File: config.mk
export PLATFORM = ihp-sg13g2
export DESIGN_NAME = fetch_pc_gen
export DESIGN_NICKNAME = d
export VERILOG_FILES = /design/src/rtl/fetch_pkg.sv /design/src/rtl/fetch_block_decode.sv /design/src/rtl/fetch_pc_gen.sv
export SDC_FILE = /design/constraint.sdc
export NUM_CORES = 1
export LEC_CHECK = 0
export BUFFER_PORTS_ARGS = -buffer_cell sg13g2_buf_2
export CAP_MARGIN = 20
export CORE_UTILIZATION = 55
export CTS_CLUSTER_DIAMETER = 100
export DETAILED_ROUTE_END_ITERATION = 12
export GPL_TIMING_DRIVEN = 0
export HOLD_SLACK_MARGIN = 0.02
export PLACE_DENSITY = 0.89
export SYNTH_ARGS = -nofsm -noshare
export SYNTH_HDL_FRONTEND = slang
export SYNTH_HIERARCHICAL = 1
export SYNTH_SLANG_ARGS = --single-unit
File: constraint.sdc
create_clock -name clk -period 2.5 [get_ports clk]
set_input_delay 0.125 -clock clk [delete_from_list [all_inputs] [get_ports clk]]
set_output_delay 0.125 -clock clk [all_outputs]
set_load 0.05 [all_outputs]
File: src/rtl/fetch_pkg.sv
// rtl/fetch_pkg.sv - shared types and helpers for the fetch PC generator
package fetch_pkg;

  // Widest slot index and branch ID the S1 record can carry.
  localparam int SLOT_W_MAX = 8;
  localparam int BID_W_MAX  = 32;

  // Branch ID value meaning "no branch in this slot".
  localparam logic [BID_W_MAX-1:0] BID_NONE = '1;

  // Width of a slot index for a block of n slots (at least one bit).
  function automatic int slot_w(input int n);
    return (n < 2) ? 1 : $clog2(n);
  endfunction

  // Stage-1 record: the block that was fetched and how to format it.
  typedef struct packed {
    logic [30:0]           pc_last;
    logic [SLOT_W_MAX-1:0] start;
    logic [SLOT_W_MAX-1:0] end_slot;
    logic [SLOT_W_MAX-1:0] bslot;
    logic [BID_W_MAX-1:0]  bid;
    logic                  pred;
  } s1_t;

endpackage

File: src/rtl/fetch_block_decode.sv
// rtl/fetch_block_decode.sv - expands the S1 record into per-slot valid, ID and pred vectors
module fetch_block_decode
  import fetch_pkg::*;
#(
  parameter int NUM_UOPS = 2,
  parameter int BID_W    = 6,
  parameter int SW       = slot_w(NUM_UOPS)
) (
  input  logic [SW-1:0]             start,
  input  logic [SW-1:0]             end_slot,
  input  logic [SW-1:0]             bslot,
  input  logic [BID_W-1:0]          bid,
  input  logic                      pred,
  output logic [NUM_UOPS-1:0]       valid,
  output logic [NUM_UOPS*BID_W-1:0] branch_id,
  output logic [NUM_UOPS-1:0]       branch_pred
);

  localparam logic [BID_W-1:0] NONE = BID_NONE[BID_W-1:0];

  // Each slot is live inside [start, end]; only the branch slot carries the ID and prediction.
  for (genvar i = 0; i < NUM_UOPS; i++) begin : g_slot
    localparam logic [SW-1:0] IDX = SW'(i);
    assign valid[i]                    = (IDX >= start) && (IDX <= end_slot);
    assign branch_id[i*BID_W +: BID_W] = (IDX == bslot) ? bid : NONE;
    assign branch_pred[i]              = pred && (IDX == bslot);
  end

endmodule

File: src/rtl/fetch_pc_gen.sv
// rtl/fetch_pc_gen.sv - fetch address generator and fetch-block formatter
module fetch_pc_gen
  import fetch_pkg::*;
#(
  parameter int          NUM_UOPS = 2,
  parameter int          BID_W    = 6,
  parameter logic [31:0] RESET_PC = 32'h0
) (
  input  logic                      clk,
  input  logic                      rst,
  input  logic                      IN_write,
  input  logic [31:0]               IN_pc,
  input  logic                      IN_BP_branchFound,
  input  logic                      IN_BP_branchTaken,
  input  logic                      IN_BP_isJump,
  input  logic [31:0]               IN_BP_branchSrc,
  input  logic [31:0]               IN_BP_branchDst,
  input  logic [BID_W-1:0]          IN_BP_branchID,
  input  logic                      IN_BP_multipleBranches,
  input  logic [NUM_UOPS*32-1:0]    IN_instr,
  input  logic                      IN_ready,
  input  logic [31:0]               IN_instrMappingBase,
  input  logic [31:0]               IN_instrMappingMask,
  output logic [31:0]               OUT_pcRaw,
  output logic                      OUT_fetchEn,
  output logic                      OUT_valid,
  output logic [NUM_UOPS*32-1:0]    OUT_pc,
  output logic [NUM_UOPS*32-1:0]    OUT_instr,
  output logic [NUM_UOPS-1:0]       OUT_instrValid,
  output logic [NUM_UOPS*BID_W-1:0] OUT_branchID,
  output logic [NUM_UOPS-1:0]       OUT_branchPred,
  output logic                      OUT_instrMappingMiss
);

  localparam int          SW       = slot_w(NUM_UOPS);
  localparam int          B        = $clog2(NUM_UOPS * 4);
  // Halfword-unit block size and the mask that aligns a halfword pc to a block.
  localparam logic [30:0] BLK_HW   = 31'(NUM_UOPS * 2);
  localparam logic [30:0] ALIGN_HW = ~31'((1 << (B - 1)) - 1);

  logic [30:0] pc;
  logic [30:0] pc_nx;
  s1_t         s1;
  s1_t         s1_nx;
  logic        v1;
  logic        adv0;
  logic        adv2;

  logic [SW-1:0] start_slot;
  logic [SW-1:0] bp_slot;

  logic [NUM_UOPS-1:0]       dec_valid;
  logic [NUM_UOPS*BID_W-1:0] dec_bid;
  logic [NUM_UOPS-1:0]       dec_pred;
  logic [31:0]               blk_base;
  logic [NUM_UOPS*32-1:0]    blk_pc;

  // S2 drains when the decoder takes it or it is empty; S0/S1 move when S1 can hand off.
  assign adv2        = v1 && (!OUT_valid || IN_ready);
  assign adv0        = !v1 || adv2;
  assign OUT_fetchEn = adv0 && !IN_write;
  assign OUT_pcRaw   = {pc, 1'b0};

  assign OUT_instrMappingMiss = |((OUT_pcRaw ^ IN_instrMappingBase) & IN_instrMappingMask);

  assign start_slot = pc[B-2:1];
  assign bp_slot    = IN_BP_branchSrc[B-1:2];

  // Pick the next fetch address and describe the current block from the predictor result.
  always_comb begin
    pc_nx          = (pc & ALIGN_HW) + BLK_HW;
    s1_nx          = '0;
    s1_nx.pc_last  = pc;
    s1_nx.start    = SLOT_W_MAX'(start_slot);
    s1_nx.end_slot = SLOT_W_MAX'(NUM_UOPS - 1);
    s1_nx.bslot    = SLOT_W_MAX'(bp_slot);
    s1_nx.bid      = BID_NONE;
    s1_nx.pred     = 1'b0;
    if (IN_BP_branchFound) begin
      // A not-taken last branch still tags its slot but leaves the block running to the end.
      s1_nx.bid = BID_W_MAX'(IN_BP_branchID);
      if (IN_BP_branchTaken || IN_BP_isJump) begin
        pc_nx          = IN_BP_branchDst[31:1];
        s1_nx.end_slot = SLOT_W_MAX'(bp_slot);
        s1_nx.pred     = 1'b1;
      end else if (IN_BP_multipleBranches) begin
        pc_nx          = IN_BP_branchSrc[31:1] + 31'd2;
        s1_nx.end_slot = SLOT_W_MAX'(bp_slot);
      end
    end
  end

  // Fetch address and stage-1 record; a redirect wins over the predictor and empties S1.
  always_ff @(posedge clk or negedge rst) begin
    if (!rst) begin
      pc <= RESET_PC[31:1];
      s1 <= '0;
      v1 <= 1'b0;
    end else if (IN_write) begin
      pc <= IN_pc[31:1];
      v1 <= 1'b0;
    end else if (adv0) begin
      pc <= pc_nx;
      s1 <= s1_nx;
      v1 <= 1'b1;
    end
  end

  fetch_block_decode #(
    .NUM_UOPS (NUM_UOPS),
    .BID_W    (BID_W),
    .SW       (SW)
  ) u_decode (
    .start       (s1.start[SW-1:0]),
    .end_slot    (s1.end_slot[SW-1:0]),
    .bslot       (s1.bslot[SW-1:0]),
    .bid         (s1.bid[BID_W-1:0]),
    .pred        (s1.pred),
    .valid       (dec_valid),
    .branch_id   (dec_bid),
    .branch_pred (dec_pred)
  );

  assign blk_base = {s1.pc_last & ALIGN_HW, 1'b0};

  for (genvar i = 0; i < NUM_UOPS; i++) begin : g_pc
    assign blk_pc[i*32 +: 32] = blk_base + 32'(4 * i);
  end

  // Output block registers: load on hand-off, hold under back-pressure, drop on redirect.
  always_ff @(posedge clk or negedge rst) begin
    if (!rst) begin
      OUT_valid      <= 1'b0;
      OUT_pc         <= '0;
      OUT_instr      <= '0;
      OUT_instrValid <= '0;
      OUT_branchID   <= {NUM_UOPS{BID_NONE[BID_W-1:0]}};
      OUT_branchPred <= '0;
    end else if (IN_write) begin
      OUT_valid <= 1'b0;
    end else if (adv2) begin
      OUT_valid      <= 1'b1;
      OUT_pc         <= blk_pc;
      OUT_instr      <= IN_instr;
      OUT_instrValid <= dec_valid;
      OUT_branchID   <= dec_bid;
      OUT_branchPred <= dec_pred;
    end else if (IN_ready) begin
      OUT_valid <= 1'b0;
    end
  end

  logic unused_bits;
  assign unused_bits = ^{IN_pc[0], IN_BP_branchSrc[0], IN_BP_branchDst[0],
                         s1.start[SLOT_W_MAX-1:SW], s1.end_slot[SLOT_W_MAX-1:SW],
                         s1.bslot[SLOT_W_MAX-1:SW], s1.bid[BID_W_MAX-1:BID_W]};

endmodule

# ---- Yosys cells after proc, flatten, opt, wreduce, memory -nomap -nowiden
# Cells that the tools add are included.
dict set report totals {
  register_bits 215
  inputBits 238
  output_inout_bits 179
  word_cells 55
}
dict set report op_classes {
  addsub 3
  order_cmp 2
  n_mux 17
  bitwise_logic 4
  n_reduce_logical 15
}
# cell n
set op_table {}
lappend op_table {{$mux W31} 5}
lappend op_table {{$add A32 B3 Y32 const B} 1}
lappend op_table {{$and A32 B32 Y32} 1}
lappend op_table {{$reduce_or A32 Y1} 1}
lappend op_table {{$xor A32 B32 Y32} 1}
lappend op_table {{$add A31 B2 Y31 const B} 1}
lappend op_table {{$add A31 B3 Y31 const B} 1}
lappend op_table {{$mux W6} 2}
lappend op_table {{$mux W1} 9}
lappend op_table {{$mux W7} 1}
lappend op_table {{$logic_and A1 B1 Y1} 4}
lappend op_table {{$reduce_and A2 Y1} 2}
lappend op_table {{$logic_not A1 Y1} 3}
lappend op_table {{$logic_or A1 B1 Y1} 3}
lappend op_table {{$reduce_bool A3 Y1} 1}
lappend op_table {{$not A1 Y1} 2}
lappend op_table {{$reduce_bool A2 Y1} 1}
lappend op_table {{$ge A1 B1 Y1 const A} 1}
lappend op_table {{$le A1 B1 Y1 const A} 1}

# ---- Depth between registers and ports, before layout
# Gate-level depths: netlist of run 1.
dict set report depth {
  ltp_word 6
  mapped_depth 10
  ltp_nobuf 6
}

# ---- Cells and area by module
# Netlist of run 1, hierarchy kept.
# mod n_inst cells_each area_each_um2 seq_area_each_um2
set modules_own_cells {}
lappend modules_own_cells {fetch_pc_gen 1 973 17529.3 8916.0}
lappend modules_own_cells {fetch_block_decode 1 17 170.6 0.0}

# ---- Worst setup path after synthesis of run 1
# OpenSTA, ideal clock, no wires.
dict set report synth_timing {
  kind {register to register}
  start {register pc[21]}
  end {register pc[30]}
  setup_ps 125
  arrival_time_ps 1225
  required_ps 2375
  setup_slack_ps 1149
  path_stages_with_launch 9
  path_buffers 2
  period_less_slack_ps 1351
  cell_sequence {dfrbpq_1 > buf_8 > and4_1 > buf_8 > nand4_1 > nor4_2 > nand4_1 > mux2_1 > nand3_1}
}
dict set report synth_via {
  elab_chain_cells 6
}
# element line_no
set synth_rtl {}
lappend synth_rtl {{from (decl)} fetch_pc_gen.sv:41} ;# logic [30:0] pc;
lappend synth_rtl {{from (signal assigned)} fetch_pc_gen.sv:96} ;# pc <= RESET_PC[31:1];
lappend synth_rtl {{from (signal assigned)} fetch_pc_gen.sv:100} ;# pc <= IN_pc[31:1];
lappend synth_rtl {{from (signal assigned)} fetch_pc_gen.sv:103} ;# pc <= pc_nx;
lappend synth_rtl {{$add A31 B3 Y31 *} fetch_pc_gen.sv:71} ;# pc_nx = (pc & ALIGN_HW) + BLK_HW;
lappend synth_rtl {{$mux W31} fetch_pc_gen.sv:86} ;# end else if (IN_BP_multipleBranches) begin
lappend synth_rtl {{$mux W31} fetch_pc_gen.sv:82} ;# if (IN_BP_branchTaken || IN_BP_isJump) begin
lappend synth_rtl {{$mux W31 *} fetch_pc_gen.sv:79} ;# if (IN_BP_branchFound) begin
lappend synth_rtl {{$mux W31 *} fetch_pc_gen.sv:102} ;# end else if (adv0) begin
lappend synth_rtl {{$mux W31 *} fetch_pc_gen.sv:99} ;# end else if (IN_write) begin
# Mark *: on every way between the ends. The rest lies on a longest branch, timed or not. The select of a mux whose other input is x is not followed.
# A chain may end at the register's enable or synchronous reset.

# ---- Final worst setup path of run 1
dict set report layout_timing {
  start {register pc[7]}
  end {output OUT_instrMappingMiss}
}
dict set report layout_via {
  elab_chain_cells 3
}
# element line_no
set layout_rtl {}
lappend layout_rtl {{$xor A32 B32 Y32} fetch_pc_gen.sv:64} ;# assign OUT_instrMappingMiss = |((OUT_pcRaw ^ IN_instrMappingBase) & IN_instrMappingMask);
lappend layout_rtl {{$and A32 B32 Y32} fetch_pc_gen.sv:64}
lappend layout_rtl {{$reduce_or A32 Y1} fetch_pc_gen.sv:64}
lappend layout_rtl {{to (decl)} fetch_pc_gen.sv:32} ;# output logic OUT_instrMappingMiss
# Every way passes these cells.

==> results.cfg, run 1 <==
[run_status]
status = finished with violations
violations = fanout limit

[clocking]
htree_levels = 5
cts_post_setup_buffers_inserted = 0
numCtsBuffers = 49
clk_latency_ns = 0.38
cts-resized-gates = 0
clk_pin_slew_ns = 0.03
cts_sinks = 182
cts_buffer_depth = 3
cts_root_buf = buf_8
cts_tree = built

[grt]
grtUsageTotal = 0.168
grt_start_max_net_pins = 17
grt_pass1_wl_um = 84600
grt_pass1_vias = 10200
antenna_found_initial = 0
overflow = 0

[floorplanning]
io_pins = 417
start_util = 0.556
core_mm2 = 0.0318
die_h_um = 214
die_x_um = 214
taps = 0
dieArea_mm2 = 0.0460
num_rows = 47

[layout]
postLayoutCoreUtil = 0.782
final_layout_size_suffix_gt1_frac = 0.314
regArea_mm2 = 0.00892
finalNetCount = 1847
fillers = 1209
multi_input_area_mm2 = 0.00725
area_delta_synth_final_pct = 40.5
antenna_cells = 0

[worst_setup_path]
end_kind = output pin
startpoint_type = register
crit_arrival_ns = 1.71
critPathTopFamily = buffers and inverters
crit_buf_inv = 3
path_cells = buf_4 -> buf_1 -> xor2_1 -> a22oi_1 -> nand4_1 -> or4_1 -> buf_2
max_stage_delay_ns = 0.22
worstSetupPathType = reg2out
slowest_stage = or4_1
r2r_setup_slack_ns = 0.77
cp.required_ns = 2.38
crit_fanout = 8

[job]
maxCapViolations = 0

[yosys]
synth_ff_type = dfrbpq_1
netlist-cell-type-count = 36
syn_area_per_cell_um2 = 17.9
ys_seq_area_frac = 0.504
netlist_instances = 990
ys_seq_elements = 182
synth_area_mm2 = 0.0177
synth_warnings = 4

[detailed_routing]
avgRoutedWirePerCell_um = 37.0
drt_iter0_drc = 972
ant_nets = 0
vias_per_cell = 6.44
drc = 0
wirelength_um = 59800
first_pass_iters = 5
vias = 10400

[placement]
place.gp.congestion = 0.604
portBuffers = 403
place_worst_setup_slack_ns = 0.647
dpl.hpwl_um = 43100

[pwr]
p_leak_nw = 672
ir_drop_mv = 6.35
power_density_mw_per_mm2 = 411

[sta]
final_period_minus_worst_setup_slack_ns = 1.84
fmax_mhz = 544
maxSlewHeadroom = 0.872
slew_viol_final = 0
tightest_slew_ns = 0.321
hold_viol = 0
setup_viol = 0
layout_setup_ws_ns = 0.662
rsz0062_at_grt = no
fin_setup_tns_ns = 0
drv_fanout = 1
finClkSkew_ns = 0.00748
fin_crit_sh = 0.735

[worst_hold_path]
hp-class = in2reg
-- worst register-to-register path, delay by kind of cell, from the launching register on --
family	cells	stage delay, ns
AND/OR/NAND/NOR	3	0.80
buffers and inverters	2	0.29
flip-flops	1	0.18
AO/OA/AOI/OAI	3	0.34
-- cells by family (layout without fill, tap and decap cells) --
group | after synthesis | in the layout | synth area share
compound gates | 180 | 180 | 0.104
xor+xnor | 57 | 57 | 0.0467
buf+inv | 189 | 811 | 0.0863
flops | 182 | 182 | 0.504
mux | 115 | 115 | 0.118
other cells | 1 | 6 | 0.000410
simple gates | 266 | 266 | 0.141
-- power by group --
group | internal, W | total [W] | switching (W)
combinational | 0.000901 | 0.00254 | 0.00164
sequential | 0.00452 | 0.00478 | 0.000260
clock | 0.00191 | 0.00290 | 0.000984
-- final cells by class --
type | instances | area share
sequential | 182 | 0.359
multi-input combinational | 618 | 0.292
timing repair buffer | 563 | 0.224
clock buffer | 49 | 0.0605
buffer | 145 | 0.0518
inverter | 44 | 0.00963
clock inverter | 10 | 0.00219
tie | 6 | 0.00175
-- layout by cell type, fill, tap and decap left out, drive strengths merged --
cell and n:
a221oi 20, nor2 41, nand3b 4, or4 3, or2 13, tielo 6
mux2 115, and2 11, or3 3, a22oi 39, and4 9, a21o 9
nor2b 19, a21oi 43, xor2 45, o21ai 69, buf 674, nand3 18
nand4 28, dlygate4sd3 83, nor4 14, dfrbpq 182, nand2 64, nand2b 22
and3 5, nor3 12, xnor2 12, inv 54
-- per-layer routing --
layer | wire, µm | GRT usage | vias to the layer above | share of wire
Metal3 | 26400 | 0.259 | 673 | 0.44
Metal1 | - | - | 4785 | -
Metal2 | 28000 | 0.406 | 4931 | 0.47
Metal4 | 5320 | 0.0235 | 20 | 0.089
Metal5 | 61 | 0 | - | 0.0010
-- timing repair --
action,CTS,global route
setup endpoints to repair,0,0
hold buffers,83,0
endpoints found under the hold margin,83,0
-- flip-flops by register name, summed over array words and instances (netlist names) --
name,cells
OUT_pc,30
pc,31
OUT_branchPred,2
OUT_valid,1
v1,1
s1,10
blk_base,29
OUT_branchID,12
OUT_instrValid,2
OUT_instr,64
-- synth_stat cells, types with 4 or more instances --
cell        n  area [µm²]
inv_1      44         240
buf_8       7         165
a21oi_1    43         390
a22oi_1    39         423
mux2_1    114        2070
dfrbpq_1  182        8920
a221oi_1   20         290
or2_2       4        43.5
nand3b_1    4        50.8
nand2b_1   22         200
nor4_2      5         109
o21ai_1    69         626
xnor2_1    12         174
nand4_1    28         305
or2_1       9        81.6
nor2_1     40         290
nor3_1     10        90.7
and4_1      9         131
and2_1     11        99.8
buf_1     104         755
and3_1      5        63.5
xor2_1     45         653
nor2b_1    19         172
buf_2      23         209
buf_4      11         160
nor4_1      9        98.0
a21o_1      9         114
nand2_1    64         464
nand3_1    18         163
-- stage by stage --
step / power (W) / cell area [µm²] / std cells / hold slack [ns]
floorplan: 0.00626 / 17700 / 995 / 0.222
global placement: 0.00708 / 21400 / 1398 / 0.274
detailed placement: 0.00715 / 22000 / 1475 / 0.278
CTS: 0.0101 / 24900 / 1617 / 0.0258
global route: 0.0105 / 24900 / 1617 / 0.0216
finish: 0.0102 / 24900 / 1617 / 0.0468
-- path summary, 6_finish.rpt --
check,start,end,depth (start not counted)
hold / removal,IN_BP_branchDst[8],pc[7],3
setup reg to reg,pc[7],pc[23],8
setup / recovery,pc[7],OUT_instrMappingMiss,7
min in group asynchronous,rst,pc[24],3
max in group asynchronous,rst,OUT_instr[21],6
hold reg to reg,blk_base[15],blk_base[15],2
Power figures use the tool's default switching activity.
==> run 2, diff against run 1 <==
--- a/config.mk
+++ b/config.mk
@@ -7,12 +7,12 @@
 export LEC_CHECK = 0
 export BUFFER_PORTS_ARGS = -buffer_cell sg13g2_buf_2
 export CAP_MARGIN = 20
-export CORE_UTILIZATION = 55
+export CORE_UTILIZATION = 51
 export CTS_CLUSTER_DIAMETER = 100
 export DETAILED_ROUTE_END_ITERATION = 12
 export GPL_TIMING_DRIVEN = 0
 export HOLD_SLACK_MARGIN = 0.02
-export PLACE_DENSITY = 0.89
+export PLACE_DENSITY = 0.83
 export SYNTH_ARGS = -nofsm -noshare
 export SYNTH_HDL_FRONTEND = slang
 export SYNTH_HIERARCHICAL = 1
==> constraint.sdc (replaced) <==
create_clock -name clk -period 1.7 [get_ports clk]
set_input_delay 0.085 -clock clk [delete_from_list [all_inputs] [get_ports clk]]
set_output_delay 0.085 -clock clk [all_outputs]
set_load 0.05 [all_outputs]
==> run 2 against run 1 <==
Compared with the run above: the run still ends with fanout limit unresolved; final cell count is 1.1% higher; critical path depth increased by 2; worst setup slack got worse by 0.57 ns; clock skew up 0.00094 ns; wire length decreased by 1.4%; non-clock buffer count grew 17; sequential power up 47%; sequential share of layout area fell by 0.42 points; first-iteration DRC count down 22%; sequential cell count unchanged; critical endpoint is now pc[30].
==> results.cfg, run 2 (synthesis results as in run 1) <==
[grt]
grt_pass1_wl_um = 83800
grt_start_max_net_pins = 17
grt_pass1_vias = 10200
grtUsageTotal = 0.155
antenna_found_initial = 0
overflow = 0

[sta]
rsz0062_at_grt = no
tightest_slew_ns = 0.371
fin_crit_sh = 0.944
setup_viol = 0
finClkSkew_ns = 0.00841
drv_fanout = 1
hold_ws_ns = 0.0401
slew_viol_final = 0
fmax_mhz = 623
final_period_minus_worst_setup_slack_ns = 1.61
maxSlewHeadroom = 0.852
hold_viol = 0

[pwr]
p_sw_frac = 0.279
seqPwrFrac = 0.468
p_int_w = 0.0108
p_comb_frac = 0.250
clock_power_share = 0.282
ir_drop_mv = 10.6
power_density_mw_per_mm2 = 596
p_leak_nw = 769
p_switching_w = 0.00419

[floorplanning]
dieArea_mm2 = 0.0490
io_pins = 417
taps = 0
num_rows = 48
die_x_um = 221
core_mm2 = 0.0337
start_util = 0.525
die_h_um = 221

[job]
maxCapViolations = 0

[placement]
dpl.hpwl_um = 43900
portBuffers = 403
place.gp.congestion = 0.604
dpl.cell_count = 1475

[worst_setup_path]
startpoint_type = register
crit_buf_inv = 3
critPathTopFamily = simple AND/OR/NAND/NOR gates
startpoint = pc[9]
max_stage_delay_ns = 0.22
path_depth = 9
r2r_start = pc[9]
r2r_setup_slack_ns = 0.09
worstRegToRegCells = 9
crit_top_cell = nand4_1
crit_fanout = 5
cp.required_ns = 1.94
slowest_stage = nand4_1
path_cells = buf_8 -> buf_1 -> and4_1 -> nand4_1 -> buf_4 -> nor4_2 -> nand4_1 -> mux2_1 -> nand3_1
crit_arrival_ns = 1.85
end_kind = register
worstSetupPathType = reg2reg

[run_status]
violations = fanout limit
status = finished with violations

[detailed_routing]
drt_iter0_drc = 756
vias_per_cell = 6.29
vias = 10300
first_pass_iters = 4
wirelength_um = 59000
avgRoutedWirePerCell_um = 36.1
drc = 0
ant_nets = 0

[clocking]
htree_levels = 5
cts_tree = built
cts_sinks = 182
cts_root_buf = buf_8
clk_latency_ns = 0.38
clk_pin_slew_ns = 0.03
numCtsBuffers = 49
cts_buffer_depth = 3

[layout]
mostFrequentLayoutCells = 428 x buf_2, 181 x buf_1, 180 x dfrbpq_1
postLayoutCoreUtil = 0.747
finalNetCount = 1864
antenna_cells = 0
regMostFlops = OUT_instr
final_cells = 1634
area_delta_synth_final_pct = 42.2
final_layout_size_suffix_gt1_frac = 0.316
fillers = 1378
largestRegisters = OUT_instr (64), pc (31), OUT_pc (30)
largest_reg_flops = 64
final_common_cell = buf_2

[worst_hold_path]
hp-class = in2reg
hold-path-cell-count = 4
min_from = IN_BP_branchDst[31]
==> run 2: changes by cell type in the layout (fill, tap and decap cells not counted) <==
| cell | change |
|---|---|
| dfrbpq_1 | -2 |
| buf_2 | +2 |
| dlygate4sd3_1 | +10 |
| inv_1 | -1 |
| buf_8 | +5 |
| inv_2 | +1 |
| dfrbpq_2 | +2 |
==> run 2: final timing paths <==
kind                                  to
setup / recovery                  pc[30]
hold / removal                    pc[30]
setup reg to reg                  pc[30]
hold reg to reg             blk_base[17]
max in group asynchronous  OUT_instr[54]
min in group asynchronous         pc[29]
==> run 2: cell type report <==
type,instances,area [µm²],share of cell area
multi-input combinational,618,7250,0.288
tie,6,43.5,0.00173
clock inverter,10,54.4,0.00216
sequential,182,8920,0.354
inverter,44,241,0.00959
clock buffer,49,1500,0.0598
timing repair buffer,580,5840,0.232
buffer,145,1320,0.0523
==> run 2: timing repair <==
action                                 CTS  global route
endpoints found under the hold margin   85             0
setup endpoints to repair                1            53
gates resized for setup                  2            15
pin swaps                                3             7
hold buffers                            93             0
setup buffers                            0             7
==> run 2: power by group through the flow <==
stage	registers, W	logic [W]	clock network, W
global placement	0.00703	0.00340	0
detailed placement	0.00703	0.00350	0
floorplan	0.00768	0.00152	0
finish	0.00702	0.00375	0.00424
CTS	0.00699	0.00366	0.00418
global route	0.00707	0.00391	0.00441
==> run 2: worst register-to-register path: cells and delay by family, from the launching register on <==
kind | cells | stage delay (ns)
mux | 1 | 0.18
flops | 1 | 0.19
buf+inv | 3 | 0.33
simple gates | 5 | 0.77
==> run 2: metrics by stage <==
stage	setup TNS, ns	instance area [µm²]	total power (W)	setup WS [ns]
2_1_floorplan	0	17700	0.00920	0.349
3_3_place_gp	-131.77	21400	0.0104	-0.784
3_5_place_dp	-5.45	22000	0.0105	-0.158
4_1_cts	0	25000	0.0148	0.0175
5_1_grt	0	25200	0.0154	0.00508
6_report	0	25200	0.0150	0.0946
==> run 2: metal layers <==
| metal | wire [µm] | vias up | global-route usage | share of wire |
|---|---|---|---|---|
| Metal5 | 37 | - | 0 | 0.00063 |
| Metal4 | 3750 | 7 | 0.00970 | 0.064 |
| Metal3 | 25900 | 525 | 0.237 | 0.44 |
| Metal2 | 29300 | 4932 | 0.389 | 0.50 |
| Metal1 | - | 4806 | - | - |
==> run 3, diff against run 2 <==
--- a/config.mk
+++ b/config.mk
@@ -12,7 +12,7 @@
 export DETAILED_ROUTE_END_ITERATION = 12
 export GPL_TIMING_DRIVEN = 0
 export HOLD_SLACK_MARGIN = 0.02
-export PLACE_DENSITY = 0.83
+export PLACE_DENSITY_LB_ADDON = 0.3
 export SYNTH_ARGS = -nofsm -noshare
 export SYNTH_HDL_FRONTEND = slang
 export SYNTH_HIERARCHICAL = 1
==> run 3 against run 2 <==
Compared with the run above: the flow still finishes with violations (fanout limit); sequential power barely moved; design area fell by 0.27%; clock skew rose by 0.0028 ns; register-to-register slack barely moved; worst hold slack gained 0.0076 ns; global-route usage increased by 0.68 points; first-iteration DRC count up 19%; combinational power hardly changed; final cell count is 0.24% lower; worst setup slack got worse by 0.013 ns; die area unchanged; clock-buffer cell count unchanged; critical path type is now in2reg; critical endpoint unchanged.
==> results.cfg, run 3 (synthesis results as in run 1) <==
[layout]
largestRegisters = OUT_instr (64), pc (31), OUT_pc (30)
fillers = 1394
mostFrequentLayoutCells = 431 x buf_2, 182 x dfrbpq_1, 174 x buf_1
final_common_cell = buf_2
largest_reg_flops = 64
antenna_cells = 0
finalNetCount = 1860
multi_input_area_mm2 = 0.00725
final_cells = 1630
regArea_mm2 = 0.00892
final_layout_size_suffix_gt1_frac = 0.315
regMostFlops = OUT_instr
area_delta_synth_final_pct = 41.8

[sta]
final_period_minus_worst_setup_slack_ns = 1.62
fin_crit_sh = 0.952
setup_viol = 0
rsz0062_at_grt = no
layout_setup_ws_ns = 0.0812
slew_viol_final = 0
drv_fanout = 1
tightest_slew_ns = 0.322
maxSlewHeadroom = 0.871
fmax_mhz = 618
finClkSkew_ns = 0.0112
hold_viol = 0

[grt]
grt_pass1_vias = 10300
grt_pass1_wl_um = 86100
grtUsageTotal = 0.162
grt_start_max_net_pins = 17
overflow = 0
antenna_found_initial = 0

[worst_setup_path]
slowest_stage = dlygate4sd3_1
critPathTopFamily = buffers and inverters
path_cells = dlygate4sd3_1 -> buf_8 -> and4_1 -> buf_2 -> nand4_1 -> buf_2 -> buf_4 -> buf_1 -> nor4_1 -> xor2_1 -> nand3_1 -> nand3_1
end_kind = register
crit_arrival_ns = 1.87
crit_buf_inv = 6
worstSetupPathType = in2reg
crit_fanout = 8
cp.required_ns = 1.95
startpoint_type = primary input
r2r_setup_slack_ns = 0.09
max_stage_delay_ns = 0.37

[floorplanning]
dieArea_mm2 = 0.0490
io_pins = 417
core_mm2 = 0.0337
taps = 0
num_rows = 48
die_x_um = 221
start_util = 0.525
die_h_um = 221

[worst_hold_path]
hp-class = in2reg

[detailed_routing]
vias_per_cell = 6.47
vias = 10500
avgRoutedWirePerCell_um = 37.9
first_pass_iters = 5
drt_iter0_drc = 902
route.metal3.wl_um = 25800
drc = 0
wirelength_um = 61700
ant_nets = 0
wl_metal4_um = 4940
wl_metal2_um = 31000

[pwr]
p_leak_nw = 773
power_density_mw_per_mm2 = 601
ir_drop_mv = 18.1

[placement]
place.gp.congestion = 0.607
portBuffers = 403
place_worst_setup_slack_ns = -0.130
dpl.cell_count = 1474
dpl.hpwl_um = 44300

[clocking]
numCtsBuffers = 49
cts_sinks = 182
clk_latency_ns = 0.38
cts_buffer_depth = 3
clk_pin_slew_ns = 0.03
cts_root_buf = buf_8
cts_tree = built
htree_levels = 5

[run_status]
status = finished with violations
violations = fanout limit

[job]
maxCapViolations = 0
[run 3: worst reg2reg max path, stage delays in order, from the launching register on]
cell and delay, ns:
dfrbpq_1 0.19, nand2b_1 0.08, nor2b_1 0.13, buf_2 0.14, buf_2 0.12, buf_1 0.20, buf_2 0.16, buf_1 0.23
mux2_1 0.25
[run 3: timing repair]
action,in CTS,in global routing
setup buffers,0,0
gates resized for setup,0,9
pin swaps,2,4
endpoints found under the setup margin,1,35
hold endpoints to repair,88,2
hold buffers,94,2
[run 3: cell type report]
class                      count  area share
tie                            6     0.00173
clock buffer                  49      0.0599
buffer                       145      0.0515
sequential                   182       0.355
inverter                      44     0.00954
clock inverter                10     0.00217
timing repair buffer         576       0.231
multi-input combinational    618       0.289
[run 3: final timing paths]
| check | from | endpoint | cells past startpoint |
|---|---|---|---|
| setup / recovery | IN_BP_branchSrc[2] | pc[30] | 12 |
| setup reg to reg | OUT_valid | OUT_instr[7] | 8 |
| hold reg to reg | blk_base[15] | blk_base[15] | 2 |
| hold / removal | IN_pc[16] | pc[15] | 4 |
| min in group asynchronous | rst | pc[30] | 2 |
| max in group asynchronous | rst | OUT_pc[52] | 5 |
[run 3: power breakdown]
group / switching, W / total, W / internal (W)
combinational: 0.00243 / 0.00377 / 0.00135
clock: 0.00146 / 0.00427 / 0.00281
sequential: 0.000379 / 0.00703 / 0.00665
total: 0.00426 / 0.0151 / 0.0108
[run 3: per-stage QoR]
stage | util | cell area [µm²] | total power [W] | hold WS [ns] | TNS, ns
floorplan | - | 17700 | 0.00920 | 0.182 | 0
global placement | 0.635 | 21400 | 0.0104 | 0.272 | -133.59
detailed placement | 0.651 | 21900 | 0.0105 | 0.276 | -2.31
CTS | 0.743 | 25000 | 0.0148 | 0.0208 | 0
global route | 0.745 | 25100 | 0.0155 | 0.0333 | 0
finish | 0.745 | 25100 | 0.0151 | 0.0477 | 0
[run 3: routing by layer]
layer,GRT usage,share of wire
Metal4,0.0146,0.080
Metal2,0.416,0.50
Metal5,0,0.00070
Metal3,0.236,0.42
